[src/rtl/pwm_pkg.sv]
// Shared state encoding and elaboration-time helpers for the N-channel deadtime PWM.
package pwm_pkg;

   typedef enum logic [2:0] {
      StOff = 3'd0,
      StHi  = 3'd1,
      StLo  = 3'd2,
      StDhi = 3'd3,
      StDlo = 3'd4
   } ch_state_e;

   function automatic int unsigned clog2(input int unsigned value);
      int unsigned res;
      res = 0;
      for (int unsigned i = 0; i < 32; i++) begin
         if ((64'd1 << i) < 64'(value)) res = i + 1;
      end
      return (res == 0) ? 1 : res;
   endfunction

   // Carrier offset of channel k; always strictly below the period.
   function automatic int unsigned phase_offset(input int unsigned k,
                                                input int unsigned n,
                                                input int unsigned period,
                                                input int unsigned interleave);
      return (interleave != 0) ? k * (period / n) : 0;
   endfunction

endpackage

[src/rtl/pwm_dt_channel.sv]
// One complementary gate pair: deadtime FSM with dead counter and registered gate decodes.
module pwm_dt_channel
   import pwm_pkg::*;
#(
   parameter int unsigned DTW = 6
) (
   input  logic           clk_i,
   input  logic           rst_i,
   input  logic           en_i,
   input  logic           raw_i,
   input  logic [DTW-1:0] dt_sh_i,
   output logic           t1_o,
   output logic           t2_o
);

   ch_state_e      state_q;
   logic [DTW-1:0] dc_q;
   logic           t1_q;
   logic           t2_q;

   always_ff @(posedge clk_i or posedge rst_i) begin
      if (rst_i) begin
         state_q <= StOff;
         dc_q    <= '0;
         t1_q    <= 1'b0;
         t2_q    <= 1'b0;
      end else begin
         // Gates follow the state one cycle late, but drop at once when disabled.
         t1_q <= en_i && (state_q == StHi);
         t2_q <= en_i && (state_q == StLo);
         if (!en_i) begin
            state_q <= StOff;
         end else begin
            unique case (state_q)
               StOff: begin
                  state_q <= raw_i ? StDhi : StDlo;
                  dc_q    <= dt_sh_i;
               end
               StLo: begin
                  if (raw_i) begin
                     state_q <= (dt_sh_i == '0) ? StHi : StDhi;
                     dc_q    <= dt_sh_i;
                  end
               end
               StHi: begin
                  if (!raw_i) begin
                     state_q <= (dt_sh_i == '0) ? StLo : StDlo;
                     dc_q    <= dt_sh_i;
                  end
               end
               StDhi: begin
                  if (!raw_i) begin
                     state_q <= StDlo;
                     dc_q    <= dt_sh_i;
                  end else if (dc_q <= DTW'(1)) begin
                     state_q <= StHi;
                  end else begin
                     dc_q <= dc_q - DTW'(1);
                  end
               end
               StDlo: begin
                  if (raw_i) begin
                     state_q <= StDhi;
                     dc_q    <= dt_sh_i;
                  end else if (dc_q <= DTW'(1)) begin
                     state_q <= StLo;
                  end else begin
                     dc_q <= dc_q - DTW'(1);
                  end
               end
               default: state_q <= StOff;
            endcase
         end
      end
   end

   assign t1_o = t1_q;
   assign t2_o = t2_q;

   no_shoot_through: assert property (@(posedge clk_i) disable iff (rst_i) !(t1_q && t2_q));

endmodule

[src/rtl/pwm_deadtime_nch.sv]
// N-channel complementary PWM: shared carrier, shadowed duty/deadtime, interleaved phases.
module pwm_deadtime_nch
   import pwm_pkg::*;
#(
   parameter int unsigned N          = 2,
   parameter int unsigned W          = 10,
   parameter int unsigned PERIOD     = 1000,
   parameter int unsigned DTW        = 6,
   parameter int unsigned INTERLEAVE = 1
) (
   input  logic             clk,
   input  logic             rst,
   input  logic             en,
   input  logic [N*W-1:0]   d,
   input  logic [DTW-1:0]   dt,
   output logic [N-1:0]     T1,
   output logic [N-1:0]     T2,
   output logic             sync
);

   localparam logic [W-1:0] CntMax  = W'(PERIOD - 1);
   localparam logic [W:0]   PeriodW = (W + 1)'(PERIOD);

   logic [W-1:0]   cnt_q, cnt_d;
   logic [N*W-1:0] d_sh_q;
   logic [DTW-1:0] dt_sh_q;
   logic           live_q;
   logic           load;
   logic [N-1:0]   raw;

   always_comb begin
      cnt_d = '0;
      if (en && (cnt_q != CntMax)) cnt_d = cnt_q + W'(1);
   end

   // Shadows track the inputs while idle so the first enabled period uses fresh values.
   assign load = !en || (cnt_q == CntMax);

   always_ff @(posedge clk or posedge rst) begin
      if (rst) begin
         cnt_q   <= '0;
         d_sh_q  <= '0;
         dt_sh_q <= '0;
         live_q  <= 1'b0;
      end else begin
         cnt_q  <= cnt_d;
         live_q <= 1'b1;
         if (load) begin
            d_sh_q  <= d;
            dt_sh_q <= dt;
         end
      end
   end

   // live_q keeps sync low while reset is asserted, even with en high.
   assign sync = en && live_q && (cnt_q == '0);

   for (genvar k = 0; k < N; k++) begin : g_ch
      localparam logic [W:0] Off =
         (W + 1)'(phase_offset(unsigned'(k), N, PERIOD, INTERLEAVE));

      logic [W:0]   sum;
      logic [W-1:0] ph;

      assign sum    = {1'b0, cnt_q} + Off;
      assign ph     = (sum >= PeriodW) ? W'(sum - PeriodW) : sum[W-1:0];
      assign raw[k] = (ph < d_sh_q[k*W +: W]);

      pwm_dt_channel #(
         .DTW (DTW)
      ) u_ch (
         .clk_i   (clk),
         .rst_i   (rst),
         .en_i    (en),
         .raw_i   (raw[k]),
         .dt_sh_i (dt_sh_q),
         .t1_o    (T1[k]),
         .t2_o    (T2[k])
      );
   end

endmodule

[config.mk]
export PLATFORM = ihp-sg13g2
export DESIGN_NAME = pwm_deadtime_nch
export DESIGN_NICKNAME = d
export VERILOG_FILES = /design/src/rtl/pwm_pkg.sv /design/src/rtl/pwm_dt_channel.sv /design/src/rtl/pwm_deadtime_nch.sv
export SDC_FILE = /design/constraint.sdc
export NUM_CORES = 1
export LEC_CHECK = 0
export BUFFER_PORTS_ARGS = -buffer_cell sg13g2_buf_4
export CORE_MARGIN = 35
export CORE_UTILIZATION = 45
export DETAILED_ROUTE_END_ITERATION = 16
export GPL_ROUTABILITY_DRIVEN = 0
export PLACE_DENSITY = 0.64
export SLEW_MARGIN = 25
export SYNTH_ARGS = -nofsm -noshare
export SYNTH_HDL_FRONTEND = slang
export SYNTH_HIERARCHICAL = 1
export SYNTH_SLANG_ARGS = --single-unit
export TNS_END_PERCENT = 10
[constraint.sdc]
create_clock -name clk -period 3.8 [get_ports clk]
set_input_delay 0 -clock clk [delete_from_list [all_inputs] [get_ports clk]]
set_output_delay 0 -clock clk [all_outputs]
set_load 0.02 [all_outputs]
==> flow_summary.json, run 1 <==
{
  "die_w_um": 188,
  "leakage_nw": 410,
  "synth_top_area_share_pct": 45.9,
  "placed_area_um2": 6770,
  "total_power_w": 0.00171,
  "cp.depth": 15,
  "drt_iter0_markers": 93,
  "ioPinCount": 34,
  "die-area_um2": 35500,
  "grt_start_max_net_pins": 17,
  "start_util_pct": 47.1,
  "synth_warnings": 5,
  "fin_crit_ns": 2.87,
  "r2r_slack_ns": 0.93,
  "fin_area_um2": 7650,
  "fin_skew_ns": 0.00326,
  "worstPathCellList": "nand4_1, o21ai_1, xnor2_1, mux2_1, nor4_2, nor3_1, nor4_1, a221oi_1, o21ai_1, nand2b_1, a21oi_1, o21ai_1, buf_1, o21ai_1, o21ai_1",
  "worstReg2RegEnd": "g_ch[1].u_ch/dc_q[2]$_DFFE_PP0P_",
  "num_vias": 3055,
  "syn2layout_area_growth_pct": 21.4,
  "fmax_ghz": 0.348,
  "dp_hpwl_um": 9060,
  "antenna_found_initial": 0,
  "critPathLaunchType": "register",
  "worst_setup_path_end_kind": "register",
  "cts_buffer_depth": 2,
  "cts_root_buf": "buf_4",
  "synth_top_cell_by_area": "dfrbpq_1",
  "clkTransAtPathRegs_ns": 0.03,
  "drt.antenna.violating_nets": 0,
  "critPathMaxFanout": 8,
  "setup_tns_ns": 0,
  "dominantRegCellSynth": "dfrbpq_1",
  "numCtsBuffers": 17,
  "fin_crit_sh_pct": 75.6,
  "drc": 0,
  "cp-startpoint": "cnt_q[8]$_DFF_PP0_",
  "cts_htree_levels": 4,
  "routed_wl_um": 12000,
  "grtUsageTotal_pct": 4.71,
  "die_h_um": 188,
  "finalWorstSetupSlack_ns": 0.929,
  "grt_pass1_wl_um": 19600,
  "violations": "max-fanout violations",
  "seq_area_frac_synth_pct": 45.9,
  "place_inst": 436,
  "yosysUniqueCellTypes": 33,
  "cp_common_cell": "o21ai_1",
  "hold_path_class": "in -> reg",
  "avgSynthCellArea_um2": 16.1,
  "finalHoldViolations": 0,
  "p_per_area_nw_per_um2": 224,
  "num-nets-final": 512,
  "critical_path_class": "reg -> reg",
  "cts_setup_buffers": 0,
  "slew_headroom_pct": 82.9,
  "stdcell_count": 486,
  "drt-pass1-iter-count": 5,
  "outcome": "finished, violations left",
  "wl_per_cell_um": 24.6,
  "ff2ff_path_depth": 15,
  "crit_end": "g_ch[1].u_ch/dc_q[2]$_DFFE_PP0P_",
  "layout_common_cells": "dfrbpq_1 (59), o21ai_1 (48), nor2_1 (40)",
  "synth_area_um2": 6300,
  "crit_slowest_cell": "o21ai_1",
  "clock_sinks": 59,
  "r2r-start": "cnt_q[8]$_DFF_PP0_",
  "nWellTaps": 0,
  "synthesis.nets": 421,
  "clk_latency_ns": 0.33,
  "numPortBuffers": 33,
  "place_ws_ns": 1.01,
  "cp.required_ns": 4.00,
  "row_count": 30,
  "synth_seq_cells": 59,
  "gr-total-overflow": 0,
  "layout_commonest_cell": "dfrbpq_1",
  "cp_top_family": "compound AO/OA/AOI/OAI gates",
  "tightest_slew_ns": 0.429,
  "drive_above_1_share_pct": 12.6,
  "grt_pass1_vias": 3143,
  "postSynthCellCount": 392,
  "cts_tree": "done",
  "maxCapViolCount": 0,
  "drv_slew": 0,
  "arrival_ns": 3.07,
  "peakVddDrop_mv": 5.10,
  "rsz0062_at_grt": "no",
  "drv_fanout": 1,
  "cp_num_buf_inv": 1,
  "slowest_delay_ns": 0.30,
  "synth.area.top_cells": "dfrbpq_1 (46%), mux2_1 (7.5%), o21ai_1 (6.9%)",
  "diodes": 0,
  "core_area_um2": 13400,
  "via_per_inst": 6.29,
  "setup_viol": 0
}
==> cell families (layout without fill, tap and decap cells) <==
| kind of cell | count (synthesis) | in the layout | synth area share, % |
|---|---|---|---|
| xor+xnor | 12 | 12 | 2.76 |
| compound gates | 90 | 90 | 14.2 |
| buf+inv | 33 | 127 | 4.64 |
| flops | 59 | 59 | 45.9 |
| mux | 26 | 26 | 7.49 |
| other cells | 1 | 1 | 0.115 |
| simple gates | 171 | 171 | 24.9 |
==> area by class of cell <==
type / count / area, µm²
clock buffer: 17 / 392
clock inverter: 5 / 27.2
fill: 728 / 5740
inverter: 18 / 98.0
multi-input combinational: 299 / 3110
sequential: 59 / 2890
tie: 1 / 7.26
timing repair buffer: 87 / 1120
==> per-stage QoR <==
stage                     hold slack (ns)  utilization [%]
final                               0.209             57.1
after global routing                0.181             57.1
after CTS                           0.190             57.1
after detailed placement            0.165             50.6
after global placement              0.166             50.6
after floorplan                    0.0865                -
==> metal layers <==
metal / GRT usage (%) / wire (µm)
Metal5: 0 / 23
Metal4: 0 / 250
Metal3: 7.31 / 5020
Metal2: 12.0 / 6670
==> tightest hold or removal path: cells and delay by family <==
kind                   cells  cell delay (ns)
buffers and inverters      2             0.44
AO/OA/AOI/OAI              1             0.04
AND/OR/NAND/NOR            1             0.03
==> power by group <==
part           internal (W)  switching [W]  total, W
registers          0.000937      0.0000524  0.000989
logic              0.000114       0.000106  0.000220
clock network      0.000321       0.000182  0.000503
total               0.00137       0.000340   0.00171
==> repair_timing <==
item | in CTS | in global routing
hold buffers | 28 | 0
gates resized for setup | 0 | 0
endpoints found under the hold margin | 37 | 0
==> sequential cells by signal, indices dropped and copies added, names as in the netlist <==
| signal | cells |
|---|---|
| dt_sh_q | 6 |
| live_q | 1 |
| g_ch.u_ch/dc_q | 12 |
| g_ch.u_ch/t1_o | 2 |
| g_ch.u_ch/state_q | 6 |
| d_sh_q | 20 |
| g_ch.u_ch/t2_o | 2 |
| cnt_q | 10 |
==> worst min-delay path by stage <==
stage                     slack (ns)  start               endpoint  depth (start not counted)
final                           0.21   d[4]  d_sh_q[4]$_DFFE_PP0P_                          4
after global routing            0.18   d[6]  d_sh_q[6]$_DFFE_PP0P_                          4
after CTS                       0.19   d[6]  d_sh_q[6]$_DFFE_PP0P_                          4
after detailed placement        0.16   d[6]  d_sh_q[6]$_DFFE_PP0P_                          3
after global placement          0.17   d[6]  d_sh_q[6]$_DFFE_PP0P_                          3
after floorplan                 0.09     en     cnt_q[1]$_DFF_PP0_                          1
==> cell usage after synthesis (all sizes together), types with 2 or more instances <==
library cell  number
and4               4
nor4              13
nor3              23
xor2               2
a22oi             18
or4                2
nor2              46
and3               3
dfrbpq            59
a21oi             13
nand3b             3
nand4              3
a221oi             4
buf               15
inv               18
or3                2
nor2b             16
a21o               7
nand2             24
o21ai             48
xnor2             10
nand2b            13
and2               9
mux2              26
or2                6
nand3              4
(Power assumes the default switching activity.)
==> inputs of run 2 (changes only) <==
Clock period 3.8 ns to 2.9 ns, I/O delays scaled along.
==> run 2 against run 1 <==
The flow still finishes with violations (max-fanout violations); sequential power up 31%; clock power up 31%; clock skew up 0.0062 ns; core utilization up 0.50 points; fmax up 6.0%; via count up 1.9%; cell area up 0.88%; sequential cell count unchanged; register-to-register slack worse by 0.74 ns; worst hold slack worse by 0.0058 ns; critical path type unchanged; critical endpoint is now g_ch[1].u_ch/dc_q[3]$_DFFE_PP0P_.
==> flow_summary.json, run 2 (synthesis results as in run 1) <==
{
  "fin_util_pct": 57.6,
  "drc": 0,
  "critPathLaunchType": "register",
  "drt-pass1-iter-count": 4,
  "largest-register": "d_sh_q",
  "crit_slowest_cell": "dfrbpq_1",
  "arrival_ns": 2.93,
  "cts_root_buf": "buf_4",
  "slew_headroom_pct": 87.3,
  "start_util_pct": 47.1,
  "outcome": "finished, violations left",
  "fmax_ghz": 0.369,
  "nWellTaps": 0,
  "cp.required_ns": 3.12,
  "ff_latch_area_um2": 2890,
  "p_per_area_nw_per_um2": 292,
  "wl_per_cell_um": 24.2,
  "finalHoldViolations": 0,
  "fin_crit_ns": 2.71,
  "num-nets-final": 520,
  "grt_start_max_net_pins": 17,
  "diodes": 0,
  "num_vias": 3113,
  "worstPathCellList": "nand4_1, o21ai_1, xnor2_1, mux2_1, nor4_2, nor3_1, nor4_1, a221oi_1, o21ai_1, nor2b_1, a22oi_1, buf_1, nor2_2, o21ai_1, o21ai_1",
  "critical_path_class": "reg -> reg",
  "placed_area_um2": 6810,
  "grt_pass1_wl_um": 19500,
  "drive_above_1_share_pct": 12.3,
  "maxCapViolCount": 0,
  "largest_registers": "d_sh_q (20), g_ch.u_ch/dc_q (12), cnt_q (10)",
  "setup_viol": 0,
  "dp_hpwl_um": 9060,
  "via_per_inst": 6.30,
  "critPathMaxFanout": 8,
  "clkTransAtPathRegs_ns": 0.03,
  "layout_commonest_cell": "dfrbpq_1",
  "violations": "max-fanout violations",
  "multi_input_area_um2": 3110,
  "row_count": 30,
  "drt.antenna.violating_nets": 0,
  "fin_crit_sh_pct": 93.4,
  "cp_common_cell": "o21ai_1",
  "layout_common_cells": "dfrbpq_1 (59), o21ai_1 (48), nor2_1 (40)",
  "numPortBuffers": 33,
  "numCtsBuffers": 17,
  "die_h_um": 188,
  "fin_skew_ns": 0.00944,
  "cts_tree": "done",
  "place_inst": 441,
  "drv_fanout": 1,
  "fillers": 707,
  "ioPinCount": 34,
  "grt_pass1_vias": 3153,
  "tightest_slew_ns": 0.318,
  "drt_iter0_markers": 133,
  "leakage_nw": 409,
  "largest_reg_flops": 20,
  "holdWs_ns": 0.203,
  "clock_sinks": 59,
  "routed_wl_um": 11900,
  "core_area_um2": 13400,
  "worst_setup_path_end_kind": "register",
  "peakVddDrop_mv": 2.96,
  "slowest_delay_ns": 0.25,
  "clk_latency_ns": 0.34,
  "cts_resized": 0,
  "grtUsageTotal_pct": 4.64,
  "cts_htree_levels": 4,
  "fin_area_um2": 7720,
  "drv_slew": 0,
  "syn2layout_area_growth_pct": 22.5,
  "antenna_found_initial": 0,
  "gr-total-overflow": 0,
  "stdcell_count": 494,
  "cts_buffer_depth": 2,
  "hold_path_class": "in -> reg",
  "die_w_um": 188,
  "die-area_um2": 35500
}
==> run 2: where the power goes <==
part	switching, W	internal [W]	total [W]
clock	0.000240	0.000420	0.000660
sequential	0.0000691	0.00123	0.00130
combinational	0.000140	0.000153	0.000293
total	0.000449	0.00180	0.00225
==> run 2: critical path, delay by kind of cell (launching register included) <==
kind                   cells  cell delay, ns
AO/OA/AOI/OAI              6            0.87
XOR/XNOR                   1            0.16
buffers and inverters      1            0.23
flip-flops                 1            0.25
multiplexers               1            0.21
AND/OR/NAND/NOR            6            0.86
==> run 2: final cells by class <==
| cell class | count | share of cell area [%] |
|---|---|---|
| multi-input combinational | 299 | 40.3 |
| sequential | 59 | 37.4 |
| tie | 1 | 0.0940 |
| timing repair buffer | 95 | 15.4 |
| clock buffer | 17 | 5.08 |
| inverter | 18 | 1.27 |
| clock inverter | 5 | 0.353 |
==> run 2: worst paths after layout <==
kind	to	slack, ns	cells after the start	start
setup / recovery	g_ch[1].u_ch/dc_q[3]$_DFFE_PP0P_	0.19	15	cnt_q[5]$_DFF_PP0_
hold / removal	d_sh_q[7]$_DFFE_PP0P_	0.20	4	d[7]
setup reg to reg	g_ch[1].u_ch/dc_q[3]$_DFFE_PP0P_	0.19	15	cnt_q[5]$_DFF_PP0_
hold reg to reg	g_ch[1].u_ch/dc_q[5]$_DFFE_PP0P_	0.30	2	g_ch[1].u_ch/dc_q[5]$_DFFE_PP0P_
max in group asynchronous	d_sh_q[12]$_DFFE_PP0P_	2.02	5	rst
min in group asynchronous	d_sh_q[7]$_DFFE_PP0P_	0.30	3	rst
==> run 2: what timing repair did <==
action | in CTS | in global routing
hold buffers | 29 | 0
setup buffers | 0 | 2
endpoints found under the hold margin | 32 | 0
setup endpoints to repair | 0 | 5
==> run 2: per-stage QoR <==
stage | setup TNS, ns | setup slack (ns) | total power [W]
after floorplan | 0 | 0.587 | 0.00149
after global placement | 0 | 0.314 | 0.00157
after detailed placement | 0 | 0.225 | 0.00157
after CTS | 0 | 0.199 | 0.00226
after global routing | -0.0115 | -0.0115 | 0.00234
final | 0 | 0.192 | 0.00225
==> run 2: routing by layer <==
layer | track usage, % | part of all wire [%] | routed length [µm] | vias to the layer above
Metal1 | - | - | - | 1633
Metal2 | 11.7 | 54 | 6390 | 1396
Metal3 | 7.31 | 43 | 5100 | 84
Metal4 | 0 | 3.8 | 452 | 0
Metal5 | 0 | 0 | 0 | -
==> inputs of run 3 (changes only) <==
Settings changed: CELL_PAD_IN_SITES_DETAIL_PLACEMENT from default to 0, CELL_PAD_IN_SITES_GLOBAL_PLACEMENT from default to 1, PLACE_DENSITY 0.64 to 0.78.
==> run 3 against run 2 <==
The run still ends with max-fanout violations unresolved; clock-buffer cell count unchanged; largest power group unchanged; worst hold slack worse by 0.16 ns; cell area down 0.56%; clock power about the same; highest routed layer unchanged; setup slack better by 0.051 ns; register-to-register slack better by 0.05 ns; sequential power about the same; cell count down 0.81%; critical path depth up 2.
==> flow_summary.json, run 3 (synthesis results as in run 1) <==
{
  "dp_hpwl_um": 9270,
  "drt.antenna.violating_nets": 0,
  "grt_start_max_net_pins": 17,
  "fin_skew_ns": 0.0104,
  "worstHoldStart": "en",
  "syn2layout_area_growth_pct": 21.8,
  "drive_above_1_share_pct": 12.9,
  "grtUsageTotal_pct": 4.68,
  "outcome": "finished, violations left",
  "gr-total-overflow": 0,
  "drv_slew": 0,
  "ff2ff_path_depth": 17,
  "die_w_um": 188,
  "cts_root_buf": "buf_4",
  "power_frac_clock_pct": 29.4,
  "wl_metal2_um": 6580,
  "drc": 0,
  "largest_registers": "d_sh_q (20), g_ch.u_ch/dc_q (12), cnt_q (10)",
  "highest_layer": "Metal4",
  "via_per_inst": 6.19,
  "place_ws_ns": 0.289,
  "largest_reg_flops": 20,
  "critical_path_class": "reg -> reg",
  "tightest_slew_ns": 0.347,
  "start_util_pct": 47.1,
  "clk_latency_ns": 0.34,
  "cts_htree_levels": 4,
  "setup_viol": 0,
  "seqPwrFrac_pct": 57.7,
  "diodes": 0,
  "finalWorstSetupSlack_ns": 0.243,
  "grt_pass1_vias": 3156,
  "layout_common_cells": "dfrbpq_1 (59), o21ai_1 (48), nor2_1 (40)",
  "maxCapViolCount": 0,
  "peakVddDrop_mv": 3.11,
  "grt_pass1_wl_um": 19600,
  "r2r-start": "cnt_q[5]$_DFF_PP0_",
  "violations": "max-fanout violations",
  "fin_crit_ns": 2.66,
  "p_int_w": 0.00180,
  "switchingPower_w": 0.000452,
  "r2r_slack_ns": 0.24,
  "worstReg2RegEnd": "g_ch[1].u_ch/dc_q[3]$_DFFE_PP0P_",
  "fin_crit_sh_pct": 91.6,
  "routed-wl-metal3_um": 5460,
  "p_per_area_nw_per_um2": 293,
  "holdPathEnd": "cnt_q[1]$_DFF_PP0_",
  "critPathLaunchType": "register",
  "nWellTaps": 0,
  "clock_sinks": 59,
  "worst_setup_path_end_kind": "register",
  "switching_share_pct": 20.1,
  "drv_fanout": 1,
  "hold_depth": 3,
  "num-nets-final": 516,
  "leakage_nw": 406,
  "largest-register": "d_sh_q",
  "drt-pass1-iter-count": 4,
  "antenna_found_initial": 0,
  "die-area_um2": 35500,
  "finalHoldViolations": 0,
  "fmax_ghz": 0.376,
  "arrival_ns": 2.85,
  "critPathMaxFanout": 8,
  "setup_tns_ns": 0,
  "drt_iter0_markers": 118,
  "place_inst": 439,
  "numPortBuffers": 33,
  "clkTransAtPathRegs_ns": 0.03,
  "num_vias": 3032,
  "row_count": 30,
  "numCtsBuffers": 17,
  "layout_commonest_cell": "dfrbpq_1",
  "slew_headroom_pct": 86.1,
  "combPwrFrac_pct": 13.0,
  "stdcell_count": 490,
  "cp.required_ns": 3.09,
  "rsz0062_at_grt": "no",
  "die_h_um": 188,
  "routed_wl_um": 12200,
  "cts_buffer_depth": 2,
  "wl_per_cell_um": 24.9,
  "cts_tree": "done",
  "hold_path_class": "in -> reg",
  "metal4_length_um": 176,
  "ioPinCount": 34,
  "core_area_um2": 13400
}
run 3: cell count changes in the layout (fill, tap and decap cells not counted):
cell,delta
buf_2,+2
dlygate4sd3_1,-2
buf_1,-4
run 3: per-stage QoR:
| step | util (%) | cell area, µm² | hold slack [ns] | total power, W |
|---|---|---|---|---|
| 2_1_floorplan | - | 6300 | 0.0865 | 0.00149 |
| 4_1_cts | 57.2 | 7660 | 0.0440 | 0.00226 |
| 3_3_place_gp | 50.8 | 6800 | 0.166 | 0.00157 |
| 5_1_grt | 57.3 | 7670 | 0.0334 | 0.00234 |
| 6_report | 57.3 | 7670 | 0.0421 | 0.00225 |
| 3_5_place_dp | 50.8 | 6800 | 0.165 | 0.00157 |
run 3: repair_timing:
| action | CTS | global route |
|---|---|---|
| setup endpoints to repair | 0 | 5 |
| resized for setup | 0 | 0 |
| setup buffers | 0 | 2 |
| hold buffers | 27 | 0 |
| endpoints found under the hold margin | 29 | 0 |
run 3: layer usage:
metal	up-vias	global-route usage (%)
Metal1	1625	-
Metal2	1362	11.4
Metal3	45	7.70
Metal4	0	0
Metal5	-	0
run 3: how the worst max path moves through the flow:
stage,endpoint,from,slack [ns]
global placement,g_ch[1].u_ch/dc_q[3]$_DFFE_PP0P_,cnt_q[8]$_DFF_PP0_,0.34
floorplan,g_ch[1].u_ch/dc_q[4]$_DFFE_PP0P_,cnt_q[8]$_DFF_PP0_,0.59
finish,g_ch[1].u_ch/dc_q[3]$_DFFE_PP0P_,cnt_q[5]$_DFF_PP0_,0.24
global route,g_ch[1].u_ch/dc_q[3]$_DFFE_PP0P_,cnt_q[8]$_DFF_PP0_,0.005
CTS,g_ch[1].u_ch/dc_q[3]$_DFFE_PP0P_,cnt_q[8]$_DFF_PP0_,0.22
detailed placement,g_ch[1].u_ch/dc_q[3]$_DFFE_PP0P_,cnt_q[8]$_DFF_PP0_,0.29
run 3: final cells by class:
type,instances,area (µm²)
inverter,18,98.0
sequential,59,2890
timing repair buffer,91,1150
fill,738,5720
multi-input combinational,299,3110
clock buffer,17,392
tie,1,7.26
clock inverter,5,27.2
run 3: power by group through the flow:
stage,clock [W],sequential [W],combinational (W)
after global placement,0,0.00131,0.000261
final,0.000661,0.00130,0.000292
after CTS,0.000674,0.00130,0.000289
after floorplan,0,0.00129,0.000209
after detailed placement,0,0.00131,0.000264
after global routing,0.000709,0.00131,0.000324
run 3: worst max-delay path, cell delays in order (launching register included):
cell and delay, ns:
dfrbpq_1 0.19, buf_1 0.16, buf_1 0.17, nand2_1 0.13, nor2_1 0.26, a21o_1 0.18, nand3_1 0.13, nor2_1 0.11
nor2_1 0.07, and4_1 0.10, a221oi_1 0.10, o21ai_1 0.09, buf_2 0.10, nor2b_1 0.08, a22oi_1 0.21, buf_1 0.23
a22oi_1 0.11, o21ai_1 0.11
